Note: the PDK is modified. The flow below ran on ASAP7 with modified .lib files, in which the cells' delays, pin capacitances and power were randomly rescaled. The results are therefore not those of the original ASAP7. The other PDK files (.lef, .gds, wire RC) are unchanged.

### src/rtl/lp_xfer_ctrl_pkg.sv
// Shared types and defaults for the LP20 transfer sequencer.
// The optional demand timer is enabled by defining LP20_DTE_EN.
package lp_xfer_pkg;

  typedef enum logic [2:0] {
    ST_IDLE,
    ST_FETCH,
    ST_SENDLO,
    ST_SENDHI,
    ST_FINISH
  } state_t;

  localparam int DTE_CYCLES_DEF = 1000000;
  localparam int BCTR_WIDTH_DEF = 12;

  function automatic int dte_w(input int cycles);
    return (cycles > 2) ? $clog2(cycles) : 1;
  endfunction

endpackage

### src/rtl/lp_xfer_ctrl_if.sv
// DMA word-fetch and printer character handshake bundle for the LP20 sequencer.
interface lp_xfer_ctrl_if;
  logic        dmaREQ;
  logic        dmaACK;
  logic        dmaNXM;
  logic [15:0] dmaDATA;
  logic        lpDEMAND;
  logic        lpSTROBE;
  logic [7:0]  lpDATA;

  modport master (
    output dmaREQ,
    input  dmaACK,
    input  dmaNXM,
    input  dmaDATA,
    input  lpDEMAND,
    output lpSTROBE,
    output lpDATA
  );

  modport slave (
    input  dmaREQ,
    output dmaACK,
    output dmaNXM,
    output dmaDATA,
    output lpDEMAND,
    input  lpSTROBE,
    input  lpDATA
  );
endinterface

### src/rtl/lp_xfer_ctrl_dte_timer.sv
// Printer demand timeout counter; present only when LP20_DTE_EN is defined.
`ifdef LP20_DTE_EN
module lp_dte_timer
  import lp_xfer_pkg::*;
#(
  parameter int DTE_CYCLES = DTE_CYCLES_DEF
) (
  input  logic clk,
  input  logic clear,
  input  logic run,
  output logic expire
);

  localparam int W = dte_w(DTE_CYCLES);

  logic [W-1:0] cnt;

  always_ff @(posedge clk) begin
    if (clear) begin
      cnt <= '0;
    end else if (run && !expire) begin
      cnt <= cnt + 1'b1;
    end
  end

  assign expire = run && !clear && (cnt == W'(DTE_CYCLES - 1));

endmodule
`endif

### src/rtl/lp_xfer_ctrl.sv
// LP20 DMA print sequencer: fetches words, unpacks low byte first, strobes bytes on demand.
// Define LP20_DTE_EN to include the printer demand timeout (lpDTE); otherwise lpDTE is 0.
module lp_xfer_ctrl
  import lp_xfer_pkg::*;
#(
  parameter int DTE_CYCLES = DTE_CYCLES_DEF,
  parameter int BCTR_WIDTH = BCTR_WIDTH_DEF
) (
  input  logic                  clk,
  input  logic                  rst,
  input  logic                  lpINIT,
  input  logic                  lpCMDGO,
  input  logic                  lpERR,
  input  logic [BCTR_WIDTH-1:0] lpBCTR,
  lp_xfer_ctrl_if.master        bus,
  output logic                  lpGO,
  output logic                  lpDONE,
  output logic                  lpGOE,
  output logic                  lpDTE,
  output logic                  lpMTE,
  output logic [BCTR_WIDTH-1:0] lpCOUNT
);

  state_t      state;
  logic [15:0] word;
  logic        armed;
  logic        in_send;
  logic        fire;
  logic        dte_exp;

  assign in_send = (state == ST_SENDLO) || (state == ST_SENDHI);

  // A byte goes out only once demand has been seen low since the previous strobe.
  assign fire = in_send && !bus.lpSTROBE && bus.lpDEMAND && armed && !lpERR;

`ifdef LP20_DTE_EN
  lp_dte_timer #(
    .DTE_CYCLES(DTE_CYCLES)
  ) u_dte (
    .clk   (clk),
    .clear (!in_send || bus.lpSTROBE || fire),
    .run   (in_send),
    .expire(dte_exp)
  );
`else
  logic unused_dte_cfg;
  assign unused_dte_cfg = (DTE_CYCLES > 0);
  assign dte_exp = 1'b0;
`endif

  always_ff @(posedge clk) begin
    if (rst || lpINIT) begin
      state        <= ST_IDLE;
      lpGO         <= 1'b0;
      lpDONE       <= 1'b1;
      bus.dmaREQ   <= 1'b0;
      bus.lpSTROBE <= 1'b0;
      bus.lpDATA   <= '0;
      lpGOE        <= 1'b0;
      lpDTE        <= 1'b0;
      lpMTE        <= 1'b0;
      armed        <= 1'b1;
      if (rst) begin
        lpCOUNT <= '0;
      end
    end else begin
      bus.lpSTROBE <= 1'b0;
      lpGOE        <= lpCMDGO && lpGO;
      lpDTE        <= 1'b0;
      lpMTE        <= 1'b0;
      if (!bus.lpDEMAND) begin
        armed <= 1'b1;
      end

      case (state)
        ST_IDLE: begin
          if (lpCMDGO && (lpBCTR != '0)) begin
            lpCOUNT    <= lpBCTR;
            lpGO       <= 1'b1;
            lpDONE     <= 1'b0;
            bus.dmaREQ <= 1'b1;
            armed      <= 1'b1;
            state      <= ST_FETCH;
          end
        end

        ST_FETCH: begin
          if (lpERR) begin
            bus.dmaREQ <= 1'b0;
            state      <= ST_FINISH;
          end else if (bus.dmaNXM) begin
            bus.dmaREQ <= 1'b0;
            lpMTE      <= 1'b1;
            state      <= ST_FINISH;
          end else if (bus.dmaACK) begin
            bus.dmaREQ <= 1'b0;
            word       <= bus.dmaDATA;
            state      <= ST_SENDLO;
          end
        end

        ST_SENDLO, ST_SENDHI: begin
          if (lpERR) begin
            state <= ST_FINISH;
          end else if (bus.lpSTROBE) begin
            // Cycle after a strobe: the decremented count decides where to go.
            if (lpCOUNT == '0) begin
              state <= ST_FINISH;
            end else if (state == ST_SENDLO) begin
              state <= ST_SENDHI;
            end else begin
              bus.dmaREQ <= 1'b1;
              state      <= ST_FETCH;
            end
          end else if (fire) begin
            bus.lpSTROBE <= 1'b1;
            bus.lpDATA   <= (state == ST_SENDLO) ? word[7:0] : word[15:8];
            lpCOUNT      <= lpCOUNT - 1'b1;
            armed        <= 1'b0;
          end else if (dte_exp) begin
            lpDTE <= 1'b1;
            state <= ST_FINISH;
          end
        end

        ST_FINISH: begin
          lpGO   <= 1'b0;
          lpDONE <= 1'b1;
          state  <= ST_IDLE;
        end

        default: state <= ST_IDLE;
      endcase
    end
  end

endmodule

### src/flat_wrapper.sv
// flat-port wrapper written by rule: the top's interface ports become plain ports
module lp_xfer_ctrl_flat import lp_xfer_pkg::*;
#(
  parameter int DTE_CYCLES = DTE_CYCLES_DEF,
  parameter int BCTR_WIDTH = BCTR_WIDTH_DEF
)
  (clk, rst, lpINIT, lpCMDGO, lpERR, lpBCTR, lpGO, lpDONE, lpGOE, lpDTE, lpMTE, lpCOUNT, bus_dmaREQ, bus_dmaACK, bus_dmaNXM, bus_dmaDATA, bus_lpDEMAND, bus_lpSTROBE, bus_lpDATA);
  lp_xfer_ctrl_if bus_i ();
  input  logic clk;
  input  logic rst;
  input  logic lpINIT;
  input  logic lpCMDGO;
  input  logic lpERR;
  input  logic [BCTR_WIDTH-1:0] lpBCTR;
  output logic lpGO;
  output logic lpDONE;
  output logic lpGOE;
  output logic lpDTE;
  output logic lpMTE;
  output logic [BCTR_WIDTH-1:0] lpCOUNT;
  output wire logic [$bits(bus_i.dmaREQ)-1:0] bus_dmaREQ;
  input wire logic [$bits(bus_i.dmaACK)-1:0] bus_dmaACK;
  input wire logic [$bits(bus_i.dmaNXM)-1:0] bus_dmaNXM;
  input wire logic [$bits(bus_i.dmaDATA)-1:0] bus_dmaDATA;
  input wire logic [$bits(bus_i.lpDEMAND)-1:0] bus_lpDEMAND;
  output wire logic [$bits(bus_i.lpSTROBE)-1:0] bus_lpSTROBE;
  output wire logic [$bits(bus_i.lpDATA)-1:0] bus_lpDATA;
  assign bus_dmaREQ = bus_i.dmaREQ;
  assign bus_i.dmaACK = bus_dmaACK;
  assign bus_i.dmaNXM = bus_dmaNXM;
  assign bus_i.dmaDATA = bus_dmaDATA;
  assign bus_i.lpDEMAND = bus_lpDEMAND;
  assign bus_lpSTROBE = bus_i.lpSTROBE;
  assign bus_lpDATA = bus_i.lpDATA;
  lp_xfer_ctrl #(.DTE_CYCLES(DTE_CYCLES), .BCTR_WIDTH(BCTR_WIDTH)) u_core (.clk(clk), .rst(rst), .lpINIT(lpINIT), .lpCMDGO(lpCMDGO), .lpERR(lpERR), .lpBCTR(lpBCTR), .bus(bus_i), .lpGO(lpGO), .lpDONE(lpDONE), .lpGOE(lpGOE), .lpDTE(lpDTE), .lpMTE(lpMTE), .lpCOUNT(lpCOUNT));
endmodule
### config.mk
export PLATFORM = asap7
export DESIGN_NAME = lp_xfer_ctrl_flat
export DESIGN_NICKNAME = d
export VERILOG_FILES = /design/src/rtl/lp_xfer_ctrl_pkg.sv /design/src/rtl/lp_xfer_ctrl_if.sv /design/src/rtl/lp_xfer_ctrl_dte_timer.sv /design/src/rtl/lp_xfer_ctrl.sv /design/src/flat_wrapper.sv
export SDC_FILE = /design/constraint.sdc
export NUM_CORES = 1
export LEC_CHECK = 0
export ABC_AREA = 1
export ABC_CLOCK_PERIOD_IN_PS = 700
export BUFFER_PORTS_ARGS = -buffer_cell BUFx2_ASAP7_75t_R
export CORE_MARGIN = 1
export CORE_UTILIZATION = 60
export CORNER = TC
export DETAILED_ROUTE_END_ITERATION = 16
export GPL_ROUTABILITY_DRIVEN = 1
export PLACE_DENSITY = 0.95
export SYNTH_ARGS = -nofsm -noshare
export SYNTH_HDL_FRONTEND = slang
export SYNTH_SLANG_ARGS = --single-unit
export TC_NLDM_LIB_FILES = /design/modified/asap7sc7p5t_AO_RVT_TT_nldm_211120.lib /design/modified/asap7sc7p5t_INVBUF_RVT_TT_nldm_220122.lib /design/modified/asap7sc7p5t_OA_RVT_TT_nldm_211120.lib /design/modified/asap7sc7p5t_SIMPLE_RVT_TT_nldm_211120.lib /design/modified/asap7sc7p5t_SEQ_RVT_TT_nldm_220123.lib
### constraint.sdc
# times in ps, capacitances in fF
create_clock -name clk -period 700 [get_ports clk]
set_input_delay 175 -clock clk [delete_from_list [all_inputs] [get_ports clk]]
set_output_delay 175 -clock clk [all_outputs]
set_load 3 [all_outputs]
### asap7_excerpts/config.mk
# Excerpt of asap7/config.mk
# The design's config.mk overrides what is set with ?=.
export DONT_USE_CELLS          = *x1p*_ASAP7* *xp*_ASAP7*
export DONT_USE_CELLS          += SDF* ICG*
export IO_PLACER_H             ?= M4
export IO_PLACER_V             ?= M5
export PLACE_DENSITY ?= 0.60
export MIN_ROUTING_LAYER       ?= M2
export MIN_CLK_ROUTING_LAYER   ?= M4
export MAX_ROUTING_LAYER       ?= M7
### asap7_excerpts/tech.lef
# Excerpt of asap7/lef/asap7_tech_1x_201209.lef
LAYER M2
  TYPE ROUTING ;
  DIRECTION HORIZONTAL ;
  WIDTH 0.018 ;
  PITCH 0.045 0.036 ;
END M2
LAYER M3
  TYPE ROUTING ;
  DIRECTION VERTICAL ;
  PITCH 0.036 ;
  WIDTH 0.018 ;
END M3
LAYER M4
  TYPE ROUTING ;
  DIRECTION HORIZONTAL ;
  PITCH 0.048 ;
  WIDTH 0.024 ;
END M4
LAYER M5
  TYPE ROUTING ;
  DIRECTION VERTICAL ;
  PITCH 0.048 ;
  WIDTH 0.024 ;
END M5
LAYER M6
  TYPE ROUTING ;
  DIRECTION HORIZONTAL ;
  PITCH 0.064 ;
  WIDTH 0.032 ;
END M6
LAYER M7
  TYPE ROUTING ;
  DIRECTION VERTICAL ;
  PITCH 0.064 ;
  WIDTH 0.032 ;
  TYPE ROUTING ;
  DIRECTION VERTICAL ;
END M7
# Excerpt of asap7/lef/asap7sc7p5t_28_R_1x_220121a.lef
SITE asap7sc7p5t
  CLASS CORE ;
  SIZE 0.054 BY 0.270 ;
END asap7sc7p5t
### asap7_excerpts/setRC.tcl
# Excerpt of asap7/setRC.tcl
# kohm/um and fF/um, for estimates until the routed wires are extracted.
set_layer_rc -layer M2 -resistance 4.62311E-02 -capacitance 1.84542E-01
set_layer_rc -layer M3 -resistance 3.63251E-02 -capacitance 1.53955E-01
set_layer_rc -layer M4 -resistance 2.03083E-02 -capacitance 1.89434E-01
set_layer_rc -layer M5 -resistance 1.93005E-02 -capacitance 1.71593E-01
set_layer_rc -layer M6 -resistance 1.18619E-02 -capacitance 1.76146E-01
set_layer_rc -layer M7 -resistance 1.25311E-02 -capacitance 1.47030E-01
set_wire_rc -signal -resistance 3.23151E-02 -capacitance 1.73323E-01
set_wire_rc -clock -resistance 5.13971E-02 -capacitance 1.44549E-01
### asap7_excerpts/modified/cells.lib
/* modified .lib (not the original values) */
/* Excerpt of the modified library that the flow read. It holds, for a selection of cell families,
   the type with the most total area after synthesis of run 1. It also covers part of the worst
   setup path after layout of run 1. Some of that path's arcs have their delay table, with only the
   index points near the path's slews and loads. The other tables are samples, cut to their first
   index points. Units and nominal conditions, the same in each file, are given once. Everything
   else is left out. */
/* /design/modified/asap7sc7p5t_AO_RVT_TT_nldm_211120.lib (modified) */
library (asap7sc7p5t_AO_RVT_TT_nldm_211120) {
  delay_model : table_lookup;
  capacitive_load_unit (1,ff);
  leakage_power_unit : "1pW";
  time_unit : "1ps";
  voltage_unit : "1V";
  nom_voltage : 0.7;
  lu_table_template (delay_template_7x7_x1) {
    variable_1 : input_net_transition;
    variable_2 : total_output_net_capacitance;
  }
  cell (AO21x1_ASAP7_75t_R) {
    area : 0.08748;
    leakage_power () {
      value : 65.5198;
    }
    pin (Y) {
      direction : output;
      function : "(A1 * A2) + (B)";
      timing () {
        related_pin : "A1";
        timing_sense : positive_unate;
        timing_type : combinational;
        cell_rise (delay_template_7x7_x1) {
          index_1 ("5, 10, 20");
          index_2 ("0.72, 1.44");
          values ( \
            "14.1359, 16.9105", \
            "15.0752, 17.8484", \
            "16.8006, 19.5767" \
          );
        }
      }
    }
    pin (A1) {
      direction : input;
      capacitance : 0.556025;
    }
    pin (A2) {
      direction : input;
      capacitance : 0.57002;
    }
    pin (B) {
      direction : input;
      capacitance : 0.570737;
    }
  }
}
/* /design/modified/asap7sc7p5t_INVBUF_RVT_TT_nldm_220122.lib (modified) */
library (asap7sc7p5t_INVBUF_RVT_TT_nldm_211120) {
  lu_table_template (delay_template_7x7_x1) {
    variable_1 : input_net_transition;
    variable_2 : total_output_net_capacitance;
  }
  cell (BUFx2_ASAP7_75t_R) {
    area : 0.0729;
    leakage_power () {
      value : 51.8419;
    }
    pin (Y) {
      direction : output;
      function : "A";
      timing () {
        related_pin : "A";
        timing_sense : positive_unate;
        timing_type : combinational;
        cell_rise (delay_template_7x7_x1) {
          index_1 ("20, 40, 80, 160");
          index_2 ("1.44, 2.88, 5.76, 11.52");
          values ( \
            "29.0921, 33.4246, 41.311, 56.3823", \
            "36.1941, 40.6624, 48.631, 63.7667", \
            "45.8179, 50.4193, 58.4457, 73.6627", \
            "58.4915, 63.4954, 71.6532, 86.9064" \
          );
        }
      }
    }
    pin (A) {
      direction : input;
      capacitance : 0.55565;
    }
  }
  cell (INVx1_ASAP7_75t_R) {
    area : 0.04374;
    leakage_power () {
      value : 21.4867;
    }
    pin (Y) {
      direction : output;
      function : "!A";
      timing () {
        related_pin : "A";
        timing_sense : negative_unate;
        timing_type : combinational;
        cell_rise (delay_template_7x7_x1) {
          index_1 ("40, 80");
          index_2 ("1.44, 2.88, 5.76");
          values ( \
            "28.3571, 38.6835, 54.7478", \
            "38.5289, 53.0748, 74.4179" \
          );
        }
      }
    }
    pin (A) {
      direction : input;
      capacitance : 0.595131;
    }
  }
}
/* /design/modified/asap7sc7p5t_OA_RVT_TT_nldm_211120.lib (modified) */
library (asap7sc7p5t_OA_RVT_TT_nldm_211120) {
  lu_table_template (delay_template_7x7_x1) {
    variable_1 : input_net_transition;
    variable_2 : total_output_net_capacitance;
  }
  cell (OAI21x1_ASAP7_75t_R) {
    area : 0.11664;
    leakage_power () {
      value : 105.064;
    }
    pin (Y) {
      direction : output;
      function : "(!A1 * !A2) + (!B)";
      timing () {
        related_pin : "A1";
        timing_sense : negative_unate;
        timing_type : combinational;
        cell_rise (delay_template_7x7_x1) {
          index_1 ("5, 10");
          index_2 ("0.72, 1.44, 2.88");
          values ( \
            "10.8482, 13.8405, 19.7791", \
            "12.441, 15.4634, 21.4394" \
          );
        }
      }
    }
    pin (A1) {
      direction : input;
      capacitance : 0.934416;
    }
    pin (A2) {
      direction : input;
      capacitance : 0.800097;
    }
    pin (B) {
      direction : input;
      capacitance : 1.05058;
    }
  }
}
/* /design/modified/asap7sc7p5t_SIMPLE_RVT_TT_nldm_211120.lib (modified) */
library (asap7sc7p5t_SIMPLE_RVT_TT_nldm_211120) {
  lu_table_template (delay_template_7x7_x1) {
    variable_1 : input_net_transition;
    variable_2 : total_output_net_capacitance;
  }
  power_lut_template (power_template_7x7_x1) {
    variable_1 : input_transition_time;
    variable_2 : total_output_net_capacitance;
  }
  cell (AND2x2_ASAP7_75t_R) {
    area : 0.08748;
    leakage_power () {
      value : 74.893;
    }
    pin (Y) {
      direction : output;
      function : "(A * B)";
      timing () {
        related_pin : "A";
        timing_sense : positive_unate;
        timing_type : combinational;
        cell_rise (delay_template_7x7_x1) {
          index_1 ("5, 10");
          index_2 ("1.44, 2.88");
          values ( \
            "27.0778, 32.0709", \
            "28.7657, 33.7438" \
          );
        }
      }
    }
    pin (A) {
      direction : input;
      capacitance : 0.420494;
    }
    pin (B) {
      direction : input;
      capacitance : 0.4579;
    }
  }
  cell (NAND2x1_ASAP7_75t_R) {
    area : 0.08748;
    leakage_power () {
      value : 43.793;
    }
    pin (Y) {
      direction : output;
      function : "(!A) + (!B)";
      timing () {
        related_pin : "A";
        timing_sense : negative_unate;
        timing_type : combinational;
        cell_rise (delay_template_7x7_x1) {
          index_1 ("5, 10");
          index_2 ("0.72, 1.44, 2.88");
          values ( \
            "8.61299, 11.0733, 15.8719", \
            "10.0368, 12.5778, 17.3604" \
          );
        }
      }
      internal_power () {
        related_pin : "B";
        rise_power (power_template_7x7_x1) {
          index_1 ("5, 10, 20");
          index_2 ("0.72, 1.44");
          values ( \
            "0.271453, 0.282251", \
            "0.260774, 0.269234", \
            "0.250209, 0.256647" \
          );
        }
      }
    }
    pin (A) {
      direction : input;
      capacitance : 0.910968;
    }
    pin (B) {
      direction : input;
      capacitance : 0.911105;
    }
  }
  cell (NOR2x1_ASAP7_75t_R) {
    area : 0.08748;
    leakage_power () {
      value : 32.0045;
    }
    pin (Y) {
      direction : output;
      function : "(!A * !B)";
      timing () {
        related_pin : "A";
        timing_sense : negative_unate;
        timing_type : combinational;
        cell_rise (delay_template_7x7_x1) {
          index_1 ("5, 10, 20");
          index_2 ("0.72, 1.44");
          values ( \
            "9.02126, 11.7484", \
            "10.4828, 13.2314", \
            "12.8032, 15.8618" \
          );
        }
      }
      internal_power () {
        related_pin : "B";
        rise_power (power_template_7x7_x1) {
          index_1 ("5, 10, 20");
          index_2 ("0.72, 1.44, 2.88");
          values ( \
            "0.319313, 0.325571, 0.330068", \
            "0.30919, 0.318819, 0.32149", \
            "0.302239, 0.30737, 0.313071" \
          );
        }
      }
    }
    pin (A) {
      direction : input;
      capacitance : 0.801088;
    }
    pin (B) {
      direction : input;
      capacitance : 0.813744;
    }
  }
  cell (OR3x1_ASAP7_75t_R) {
    area : 0.08748;
    leakage_power () {
      value : 50.3811;
    }
    pin (Y) {
      direction : output;
      function : "(A) + (B) + (C)";
      timing () {
        related_pin : "A";
        timing_sense : positive_unate;
        timing_type : combinational;
        cell_rise (delay_template_7x7_x1) {
          index_1 ("5, 10");
          index_2 ("0.72, 1.44, 2.88");
          values ( \
            "12.2403, 15.0558, 20.4062", \
            "13.782, 16.5921, 21.951" \
          );
        }
      }
    }
    pin (A) {
      direction : input;
      capacitance : 0.627;
    }
    pin (B) {
      direction : input;
      capacitance : 0.586246;
    }
    pin (C) {
      direction : input;
      capacitance : 0.586549;
    }
  }
  cell (TIELOx1_ASAP7_75t_R) {
    area : 0.04374;
    leakage_power () {
      value : 1.14236;
    }
    pin (L) {
      direction : output;
      function : "0";
    }
  }
  cell (XOR2x2_ASAP7_75t_R) {
    area : 0.16038;
    leakage_power () {
      value : 86.1462;
    }
    pin (Y) {
      direction : output;
      function : "(A * !B) + (!A * B)";
      timing () {
        related_pin : "A";
        timing_sense : positive_unate;
        timing_type : combinational;
        when : "!B";
        cell_rise (delay_template_7x7_x1) {
          index_1 ("5, 10, 20");
          index_2 ("1.44, 2.88, 5.76");
          values ( \
            "22.3974, 26.1959, 32.7059", \
            "23.5703, 27.3662, 33.8761", \
            "25.7451, 29.5233, 36.0105" \
          );
        }
      }
    }
    pin (A) {
      direction : input;
      capacitance : 0.699836;
    }
    pin (B) {
      direction : input;
      capacitance : 0.738744;
    }
  }
}
/* /design/modified/asap7sc7p5t_SEQ_RVT_TT_nldm_220123.lib (modified) */
library (asap7sc7p5t_SEQ_RVT_TT_nldm_220123) {
  lu_table_template (delay_template_7x7) {
    variable_1 : input_net_transition;
    variable_2 : total_output_net_capacitance;
  }
  power_lut_template (passive_power_template_7x1) {
    variable_1 : input_transition_time;
  }
  cell (DFFHQNx1_ASAP7_75t_R) {
    area : 0.2916;
    leakage_power () {
      value : 82.7053;
    }
    pin (QN) {
      direction : output;
      function : "IQN";
      timing () {
        related_pin : "CLK";
        timing_sense : non_unate;
        timing_type : rising_edge;
        cell_fall (delay_template_7x7) {
          index_1 ("40, 80");
          index_2 ("2.88, 5.76, 11.52");
          values ( \
            "75.8445, 89.3953, 111.903", \
            "84.2823, 97.8413, 120.339" \
          );
        }
      }
    }
    pin (CLK) {
      direction : input;
      capacitance : 0.379789;
      internal_power () {
        when : "(!D * !QN)";
        fall_power (passive_power_template_7x1) {
          index_1 ("5, 10, 20");
          values ( \
            "0.711558, 0.707302, 0.699987" \
          );
        }
      }
    }
    pin (D) {
      direction : input;
      capacitance : 0.447058;
    }
    ff (IQN,IQNN) {
      clocked_on : "CLK";
      next_state : "!D";
    }
  }
}
Results with the modified .lib:
Cells and area after synthesis of run 1, for the excerpt's cell types
{ "synth_cell_usage": {"columns": ["lib_cell", "count", "area_um2"], "rows": [
  ["DFFHQNx1", 46, 13.414],
  ["NAND2x1", 71, 6.211],
  ["NOR2x1", 39, 3.412],
  ["OAI21x1", 19, 2.216],
  ["AO21x1", 23, 2.012],
  ["INVx1", 43, 1.881],
  ["BUFx2", 16, 1.166],
  ["XOR2x2", 2, 0.321],
  ["AND2x2", 2, 0.175],
  ["OR3x1", 2, 0.175],
  ["TIELOx1", 1, 0.044],
  ["other types (20)", 76, 9.521],
  ["total", 340, 40.547]
]} }

Worst setup path after layout of run 1, arc by arc
Extracted parasitics: loads include the wires, and delays are computed at the effective capacitance, not at the whole load.
{ "layout_launch": {"path_type": "register -> output", "launch_clk_at_ps": 76.2} }
{ "layout_arcs": {"columns": ["lib_cell", "pins", "edges", "input_wire_delay_ps", "input_slew_ps", "fanout", "output_load_fF", "cell_delay_ps"], "rows": [
  ["DFFHQNx1", "CLK -> QN", "rise -> fall", 0.0, 55.7, 4, 4.23, 85.2],
  ["INVx1", "A -> Y", "fall -> rise", 0.2, 49.7, 3, 3.00, 42.8],
  ["BUFx2", "A -> Y", "rise -> rise", 0.3, 51.7, 1, 3.10, 44.0]
]} }
{ "layout_capture": {"t_arrival_ps": 249.0, "required_ps": 525.0, "path_slack_ps": 276.0} }

Results with the modified .lib:
==> flow_summary.ini, run 1 <==
[synthesis]
synth_top_area_cell = DFFHQNx1
synth.distinct_cells = 31
synth_simple_gate_area_share = 0.343
synthAdderAreaFrac = 0
yosysTopAreaCellShare = 0.331
syn-num-nets = 376
ys_seq_elements = 46
yosysMostFrequentCell = NAND2x1
syn-cell-area_sq_um = 40.5
ys_top_cells_by_area = DFFHQNx1, NAND2x1, NOR2x1
synthFlopType = DFFHQNx1
synth_compound_area_frac = 0.219
yosysWarnings = 1
syn_area_per_cell_sq_um = 0.119
synth_comb_area_leader = simple AND/OR/NAND/NOR gates
synth-seq-area-share = 0.331
synth-xor-area-share = 0.00791
synth_commonest_cells = NAND2x1, DFFHQNx1, INVx1
async_flop_share = 0
syn_inst = 340

[power_and_ir_drop]
vdd_drop_max_uv = 1070
p_leak_nw = 18.7
p_per_area_mw_per_mm2 = 4430

[hold_path]
hold_start = u_core.word[12]
whs_endpoint = u_core.word[12]
hold_path.class = reg -> reg
min_path_cells = 2

[critical_path]
r2r_start = u_core.state[1]
crit_fanout = 4
crit_type = reg -> out
r2r_slack_ps = 300
reg2reg_depth = 9
end_kind = output port
start_kind = flip-flop
required_ps = 525
worstPathArrival_ps = 249
rr_endpoint = u_core.lpCOUNT[2]
slowest_delay_ps = 85
critPathSlowestCell = DFFHQNx1
crit_start = u_core.lpCOUNT[11]
worstPathCellList = INVx1 -> BUFx2

[global_routing]
grt_busiest_layer = M2
grt_pass1_wl_um = 1200
gr-usage-m3 = 0.186
grt_use_m4 = 0.0329
grt_pass1_vias = 2794
grt_start_max_net_pins = 33
m2_usage = 0.192
grt.total_usage = 0.0903
grt.overflow.total = 0

[clocking]
cts_made_buffers = 5
hold_buffers = 0
cts_root_buf = BUFx2
clock_path_buffers = 2
clock-sinks = 46
postCtsSetupRepairBufs = 0
clk_latency_ps = 77
cts_tree = done
htreeDepth = 2
clk_pin_slew_ps = 57
cts_resized = 0

[placed_design]
place_congestion = 0.514
placed_area_sq_um = 45.3
place_inst = 443
port_buffers = 61
dpl.hpwl_um = 588

[floorplan]
die_h_um = 10.2
io_pins = 63
coreArea_sq_um = 66.0
rows = 30
die-area_sq_um = 104
die_x_um = 10.2
initial_core_util = 0.614

[final_layout]
n_antenna_cell = 0
nets = 426
syn_to_final_growth_pct = 13.3
final_util = 0.696
fillCellCount = 329
stdcell_area_sq_um = 46.0
final_cells = 451
drive_above_1_share = 0.312

[drt]
drc = 0
first_pass_iters = 2
viasPerCell = 6.30
postRouteAntennaNets = 0
avgRoutedWirePerCell_um = 1.59
drtIter0Drc = 66
routed_wl_um = 719
vias = 2840

[sta]
max_clock_freq_mhz = 2360
max_slew_margin = 0.311
fin_crit_ps = 424
worstMarginPinSlew_ps = 221
hold_ws_ps = 65.7
period_share = 0.606
grt_setup_unrepaired = false
fin_skew_ps = 7.91
slew_violations = 0
finalHoldViolations = 0
setup_tns_ps = 0
setup_viol = 0

[outcome]
status = completed

[run]
drv_cap = 0
==> area by class of cell <==
| class | instances | area [sq um] | share of cell area |
|---|---|---|---|
| clock buffer | 5 | 0.365 | 0.00793 |
| clock inverter | 3 | 0.306 | 0.00666 |
| inverter | 48 | 2.25 | 0.0489 |
| multi-input combinational | 225 | 23.1 | 0.503 |
| sequential | 46 | 13.4 | 0.292 |
| tap | 60 | 1.75 | 0.0381 |
| tie | 1 | 0.0437 | 0.000952 |
| timing repair buffer | 63 | 4.74 | 0.103 |
==> layer usage <==
metal,share of wire,routed length (um),up-vias
M1,-,-,1160
M2,0.36,256,1483
M3,0.49,351,155
M4,0.11,77,42
M5,0.046,33,0
M6,0,0,0
M7,0,0,-
==> cells in the final DEF, fill, tap and decap left out, drive strengths merged, types with 2 or more instances in the layout <==
| master | n |
|---|---|
| NAND2 | 83 |
| BUF | 68 |
| INV | 51 |
| DFFHQN | 46 |
| NOR2 | 40 |
| AO21 | 23 |
| OAI21 | 19 |
| OA21 | 17 |
| AOI21 | 12 |
| OA211 | 9 |
| NAND3 | 8 |
| XOR2 | 2 |
| OR3 | 2 |
| AND2 | 2 |
| NOR3 | 2 |
==> report_power, final <==
part	leakage (nW)	total (W)	switching [W]	internal (W)
Clock	0.291	0.0000382	0.0000256	0.0000126
Sequential	3.63	0.000111	0.00000470	0.000106
Combinational	14.8	0.0000544	0.0000274	0.0000270
==> critical path, delay by kind of cell, from the launching register on <==
| family | cells | cell delay [ps] |
|---|---|---|
| flip-flops | 1 | 85 |
| buffers and inverters | 2 | 87 |
==> stage by stage <==
stage               power, W  worst slack [ps]
global placement    0.000168               242
floorplan           0.000160               338
CTS                 0.000203               275
detailed placement  0.000169               234
global route        0.000208               266
finish              0.000203               276
==> how the worst max path moves through the flow <==
stage | end | depth (start not counted)
final | lpCOUNT[11] | 2
after global routing | lpCOUNT[11] | 2
after CTS | lpCOUNT[11] | 2
after detailed placement | u_core.word[10] | 6
after global placement | u_core.word[13] | 6
after floorplan | u_core.word[11] | 6
==> kinds of logic after synthesis <==
logic type	count (synthesis)
AOI/OAI and AO/OA	83
xor gates and xnor gates	2
buffers and inverters	68
DFF	46
other	1
and+or+nand+nor	140
==> state kept, by name, indices dropped and copies added (netlist names) <==
signal and count:
u_core.word 16, u_core.lpMTE 1, u_core.lpDONE 1, u_core.bus.dmaREQ 1, u_core.lpGOE 1, u_core.bus.lpDATA 8
u_core.state 3, u_core.armed 1, u_core.bus.lpSTROBE 1, u_core.lpGO 1, u_core.lpCOUNT 12
No activity file was read; power rests on OpenSTA's default activity.
==> inputs of run 2 (changes only) <==
- ABC_CLOCK_PERIOD_IN_PS: 700 -> 350
- CORE_UTILIZATION: 60 -> 51
- PLACE_DENSITY: 0.95 -> 0.9
- clock period: 700 -> 350 ps (I/O delays scaled with it)
Results with the modified .lib:
==> run 2 against run 1 <==
Compared with the run above:
- register-to-register slack got worse by 250 ps
- final area increased by 1.3%
- total power increased by 98%
- core utilization decreased by 8.8 points
- critical endpoint unchanged
- clock power increased by 88%
- combinational power increased by 100%
- clock skew about the same
- setup slack got worse by 260 ps
- via count decreased by 2.5%
- final cell count increased by 2.2%
- hold slack got worse by 39 ps
==> flow_summary.ini, run 2 (synthesized netlist as in run 1, its figures left out) <==
[outcome]
status = completed

[global_routing]
grt.overflow.total = 0
grt_start_max_net_pins = 33
grt_pass1_vias = 2692
grt_pass1_wl_um = 1170
m2_usage = 0.165
grt.total_usage = 0.0738
grt_use_m4 = 0.0211
grt_busiest_layer = M2
gr-usage-m3 = 0.141

[floorplan]
io_pins = 63
die-area_sq_um = 119
coreArea_sq_um = 76.5
die_h_um = 10.9
rows = 32
die_x_um = 10.9
initial_core_util = 0.530

[sta]
max_slew_margin = 0.742
slew_violations = 0
setup_tns_ps = 0
setup_viol = 0
worstMarginPinSlew_ps = 82.6
layout_setup_ws_ps = 19.7
finalHoldViolations = 0
fin_skew_ps = 7.92
grt_setup_unrepaired = false
fin_crit_ps = 330
max_clock_freq_mhz = 3030
period_share = 0.944

[drt]
first_pass_iters = 2
drc = 0
drtIter0Drc = 78
routed_wl_um = 684
postRouteAntennaNets = 0
vias = 2769
avgRoutedWirePerCell_um = 1.48
viasPerCell = 6.01

[final_layout]
final_cells = 461
largest_reg_flops = 16
reg_top3 = u_core.word: 16 flops, u_core.lpCOUNT: 12 flops, u_core.bus.lpDATA: 8 flops
drive_above_1_share = 0.322
syn_to_final_growth_pct = 14.8
n_antenna_cell = 0
final_common_cell = NAND2x1
final_util = 0.608
nets = 432
final_cell_mix = NAND2x1, BUFx2, DFFHQNx1
regMostFlops = u_core.word

[clocking]
clk_pin_slew_ps = 54
cts_made_buffers = 5
clk_latency_ps = 76
cts_tree = done
postCtsSetupRepairBufs = 0
cts_resized = 0
clock_path_buffers = 2
hold_buffers = 0
htreeDepth = 2
cts_root_buf = BUFx2
clock-sinks = 46

[placed_design]
dpl.hpwl_um = 557
place_congestion = 0.541
dp_slack_ps = 55.0
place_inst = 453
port_buffers = 61

[power_and_ir_drop]
p_leak_nw = 19.1
p_per_area_mw_per_mm2 = 8640
power.total_w = 0.000402
vdd_drop_max_uv = 2190

[critical_path]
crit_fanout = 4
critPathSlowestCell = DFFHQNx1
crit_type = reg -> out
worstPathArrival_ps = 243
end_kind = output port
start_kind = flip-flop
worstPathCellList = INVx1 -> BUFx2
slowest_delay_ps = 84
required_ps = 263

[run]
drv_cap = 0

[hold_path]
hold_path.class = in -> reg
## run 2: changes by cell type in the layout (fill, tap and decap cells not counted)
cell and change:
INVx4 -1, BUFx3 +5, BUFx6f +2, BUFx10 -1, INVx6 -1, INVx3 +2
## run 2: area by class of cell
class,count,area [sq um]
clock buffer,5,0.365
fill,396,30.0
clock inverter,3,0.248
tie,1,0.0437
sequential,46,13.4
timing repair buffer,69,5.26
inverter,48,2.25
multi-input combinational,225,23.1
tap,64,1.87
## run 2: final timing paths
check | startpoint | to | slack [ps] | cells after the start
worst max register to register | u_core.state[1] | u_core.word[6] | 53 | 7
worst min-delay path | bus_dmaDATA[14] | u_core.word[14] | 27 | 2
worst max-delay path | u_core.lpCOUNT[11] | lpCOUNT[11] | 20 | 2
worst min register to register | u_core.word[13] | u_core.word[13] | 65 | 2
## run 2: per-stage QoR
| stage | area (sq um) | hold slack, ps |
|---|---|---|
| 2_1_floorplan | 40.5 | 65.4 |
| 3_3_place_gp | 45.9 | 67.2 |
| 5_1_grt | 46.5 | 20.1 |
| 6_report | 46.5 | 27.0 |
| 4_1_cts | 46.5 | 26.7 |
| 3_5_place_dp | 45.9 | 66.7 |
## run 2: metal layers
layer	wire length, um	part of all wire
M7	0	0
M6	0	0
M5	42	0.061
M4	54	0.079
M3	314	0.46
M2	273	0.40
## run 2: report_power, final
group / switching (W) / internal, W
Clock: 0.0000485 / 0.0000235
Sequential: 0.00000912 / 0.000212
Combinational: 0.0000543 / 0.0000545
Total: 0.000112 / 0.000290
## run 2: critical path, delay by kind of cell, from the launching register on
kind                   cells  cell delay [ps]
buffers and inverters      2               85
flip-flops                 1               84
==> inputs of run 3 (changes only) <==
--- a/config.mk
+++ b/config.mk
@@ -14,5 +14,5 @@
 export DETAILED_ROUTE_END_ITERATION = 16
 export GPL_ROUTABILITY_DRIVEN = 1
-export PLACE_DENSITY = 0.9
+export PLACE_DENSITY = 0.85
 export SYNTH_ARGS = -nofsm -noshare
 export SYNTH_HDL_FRONTEND = slang
==> constraint.sdc (replaced) <==
# times in ps, capacitances in fF
create_clock -name clk -period 350 [get_ports clk]
set_input_delay 70 -clock clk [delete_from_list [all_inputs] [get_ports clk]]
set_output_delay 70 -clock clk [all_outputs]
set_load 3 [all_outputs]
Results with the modified .lib:
==> run 3 against run 2 <==
Compared with the run above:
- total power is 1.5% higher
- global-route usage is essentially flat
- sequential power barely moved
- hold slack lost 19 ps
- non-clock buffer count did not move
- critical path type unchanged
- highest routed layer unchanged
==> flow_summary.ini, run 3 (synthesized netlist as in run 1, its figures left out) <==
[clocking]
clock_path_buffers = 2
cts_root_buf = BUFx2
cts_resized = 0
postCtsSetupRepairBufs = 0
clock-sinks = 46
cts_made_buffers = 5
clk_latency_ps = 77
cts_tree = done
htreeDepth = 2
clk_pin_slew_ps = 60
hold_buffers = 0

[drt]
first_pass_iters = 5
avgRoutedWirePerCell_um = 1.52
viasPerCell = 6.10
drtIter0Drc = 39
postRouteAntennaNets = 0
routed_wl_um = 703
vias = 2812
drc = 0

[sta]
fin_skew_ps = 8.02
setup_tns_ps = 0
finalHoldViolations = 0
slew_violations = 0
setup_viol = 0
max_slew_margin = 0.740
period_share = 0.900
fin_crit_ps = 315
max_clock_freq_mhz = 3170
worstMarginPinSlew_ps = 83.3
grt_setup_unrepaired = false

[placed_design]
place_congestion = 0.547
port_buffers = 61
place_inst = 453
dpl.hpwl_um = 573

[final_layout]
final_common_cell = NAND2x1
final_cells = 461
fillCellCount = 404
largest_reg_flops = 16
nets = 432
drive_above_1_share = 0.322
final_cell_mix = NAND2x1, BUFx2, DFFHQNx1
reg_top3 = u_core.word: 16 flops, u_core.lpCOUNT: 12 flops, u_core.bus.lpDATA: 8 flops
n_antenna_cell = 0
syn_to_final_growth_pct = 14.9
regMostFlops = u_core.word

[outcome]
status = completed

[floorplan]
die-area_sq_um = 119
initial_core_util = 0.530
rows = 32
die_h_um = 10.9
io_pins = 63
coreArea_sq_um = 76.5
die_x_um = 10.9

[critical_path]
crit_start = u_core.lpCOUNT[11]
r2r_slack_ps = 48
crit_fanout = 4
endpoint = lpCOUNT[11]
worstPathArrival_ps = 245
r2r_start = u_core.state[1]
crit_type = reg -> out
end_kind = output port
rr_endpoint = u_core.lpCOUNT[3]
start_kind = flip-flop
reg2reg_depth = 7
required_ps = 280

[hold_path]
hold_path.class = in -> reg

[global_routing]
grt.total_usage = 0.0736
grt.overflow.total = 0
grt_start_max_net_pins = 33
grt_pass1_wl_um = 1160
grt_pass1_vias = 2653

[power_and_ir_drop]
p_leak_nw = 19.2
vdd_drop_max_uv = 2610
p_per_area_mw_per_mm2 = 8750

[run]
drv_cap = 0
[run 3: cell count changes in the layout (fill, tap and decap cells not counted)]
cell | previous run | this run
INVx3 | 2 | 0
INVx5 | 2 | 4
[run 3: stage by stage]
step	area (sq um)	setup WS, ps	total power [W]	util	hold WS [ps]
2_1_floorplan	40.5	41.6	0.000319	-	65.4
3_3_place_gp	45.9	61.8	0.000338	0.600	66.8
3_5_place_dp	45.9	57.6	0.000339	0.600	66.7
4_1_cts	46.6	33.3	0.000409	0.609	6.11
5_1_grt	46.6	27.6	0.000418	0.609	2.84
6_report	46.6	35.0	0.000408	0.609	7.78
[run 3: worst min path at each step]
stage | start | end | slack, ps | cells after the start
final | bus_dmaDATA[12] | u_core.word[12] | 8 | 2
after global routing | bus_dmaDATA[12] | u_core.word[12] | 3 | 2
after CTS | bus_dmaDATA[3] | u_core.word[3] | 6 | 2
after detailed placement | u_core.word[11] | u_core.word[11] | 67 | 2
after global placement | u_core.word[10] | u_core.word[10] | 67 | 2
after floorplan | u_core.word[10] | u_core.word[10] | 65 | 2
[run 3: final cells by class]
type                    instances  area (sq um)  area share
clock inverters                 3         0.306     0.00657
well taps                      64          1.87      0.0401
repair buffers                 69          5.26       0.113
inverters                      48          2.25      0.0482
tie cells                       1        0.0437    0.000939
flip-flops and latches         46          13.4       0.288
clock buffers                   5         0.365     0.00782
multi-input cells             225          23.1       0.496
[run 3: worst max-delay path, stage by stage, from the launching register on]
cell,delay [ps]
DFFHQNx1,83
INVx1,43
BUFx2,44
[run 3: routing by layer]
metal | GRT usage | vias up | wire length [um]
M5 | 0.0344 | 0 | 47
M7 | 0 | - | 0
M1 | - | 1172 | -
M4 | 0.0207 | 42 | 58
M2 | 0.161 | 1465 | 264
M3 | 0.143 | 133 | 333
M6 | 0 | 0 | 0
[run 3: power by group]
| part | switching [W] | leakage [nW] | internal (W) |
|---|---|---|---|
| Clock | 0.0000516 | 0.291 | 0.0000259 |
| Sequential | 0.00000889 | 3.63 | 0.000212 |
| Combinational | 0.0000548 | 15.3 | 0.0000546 |
| Total | 0.000115 | 19.2 | 0.000293 |
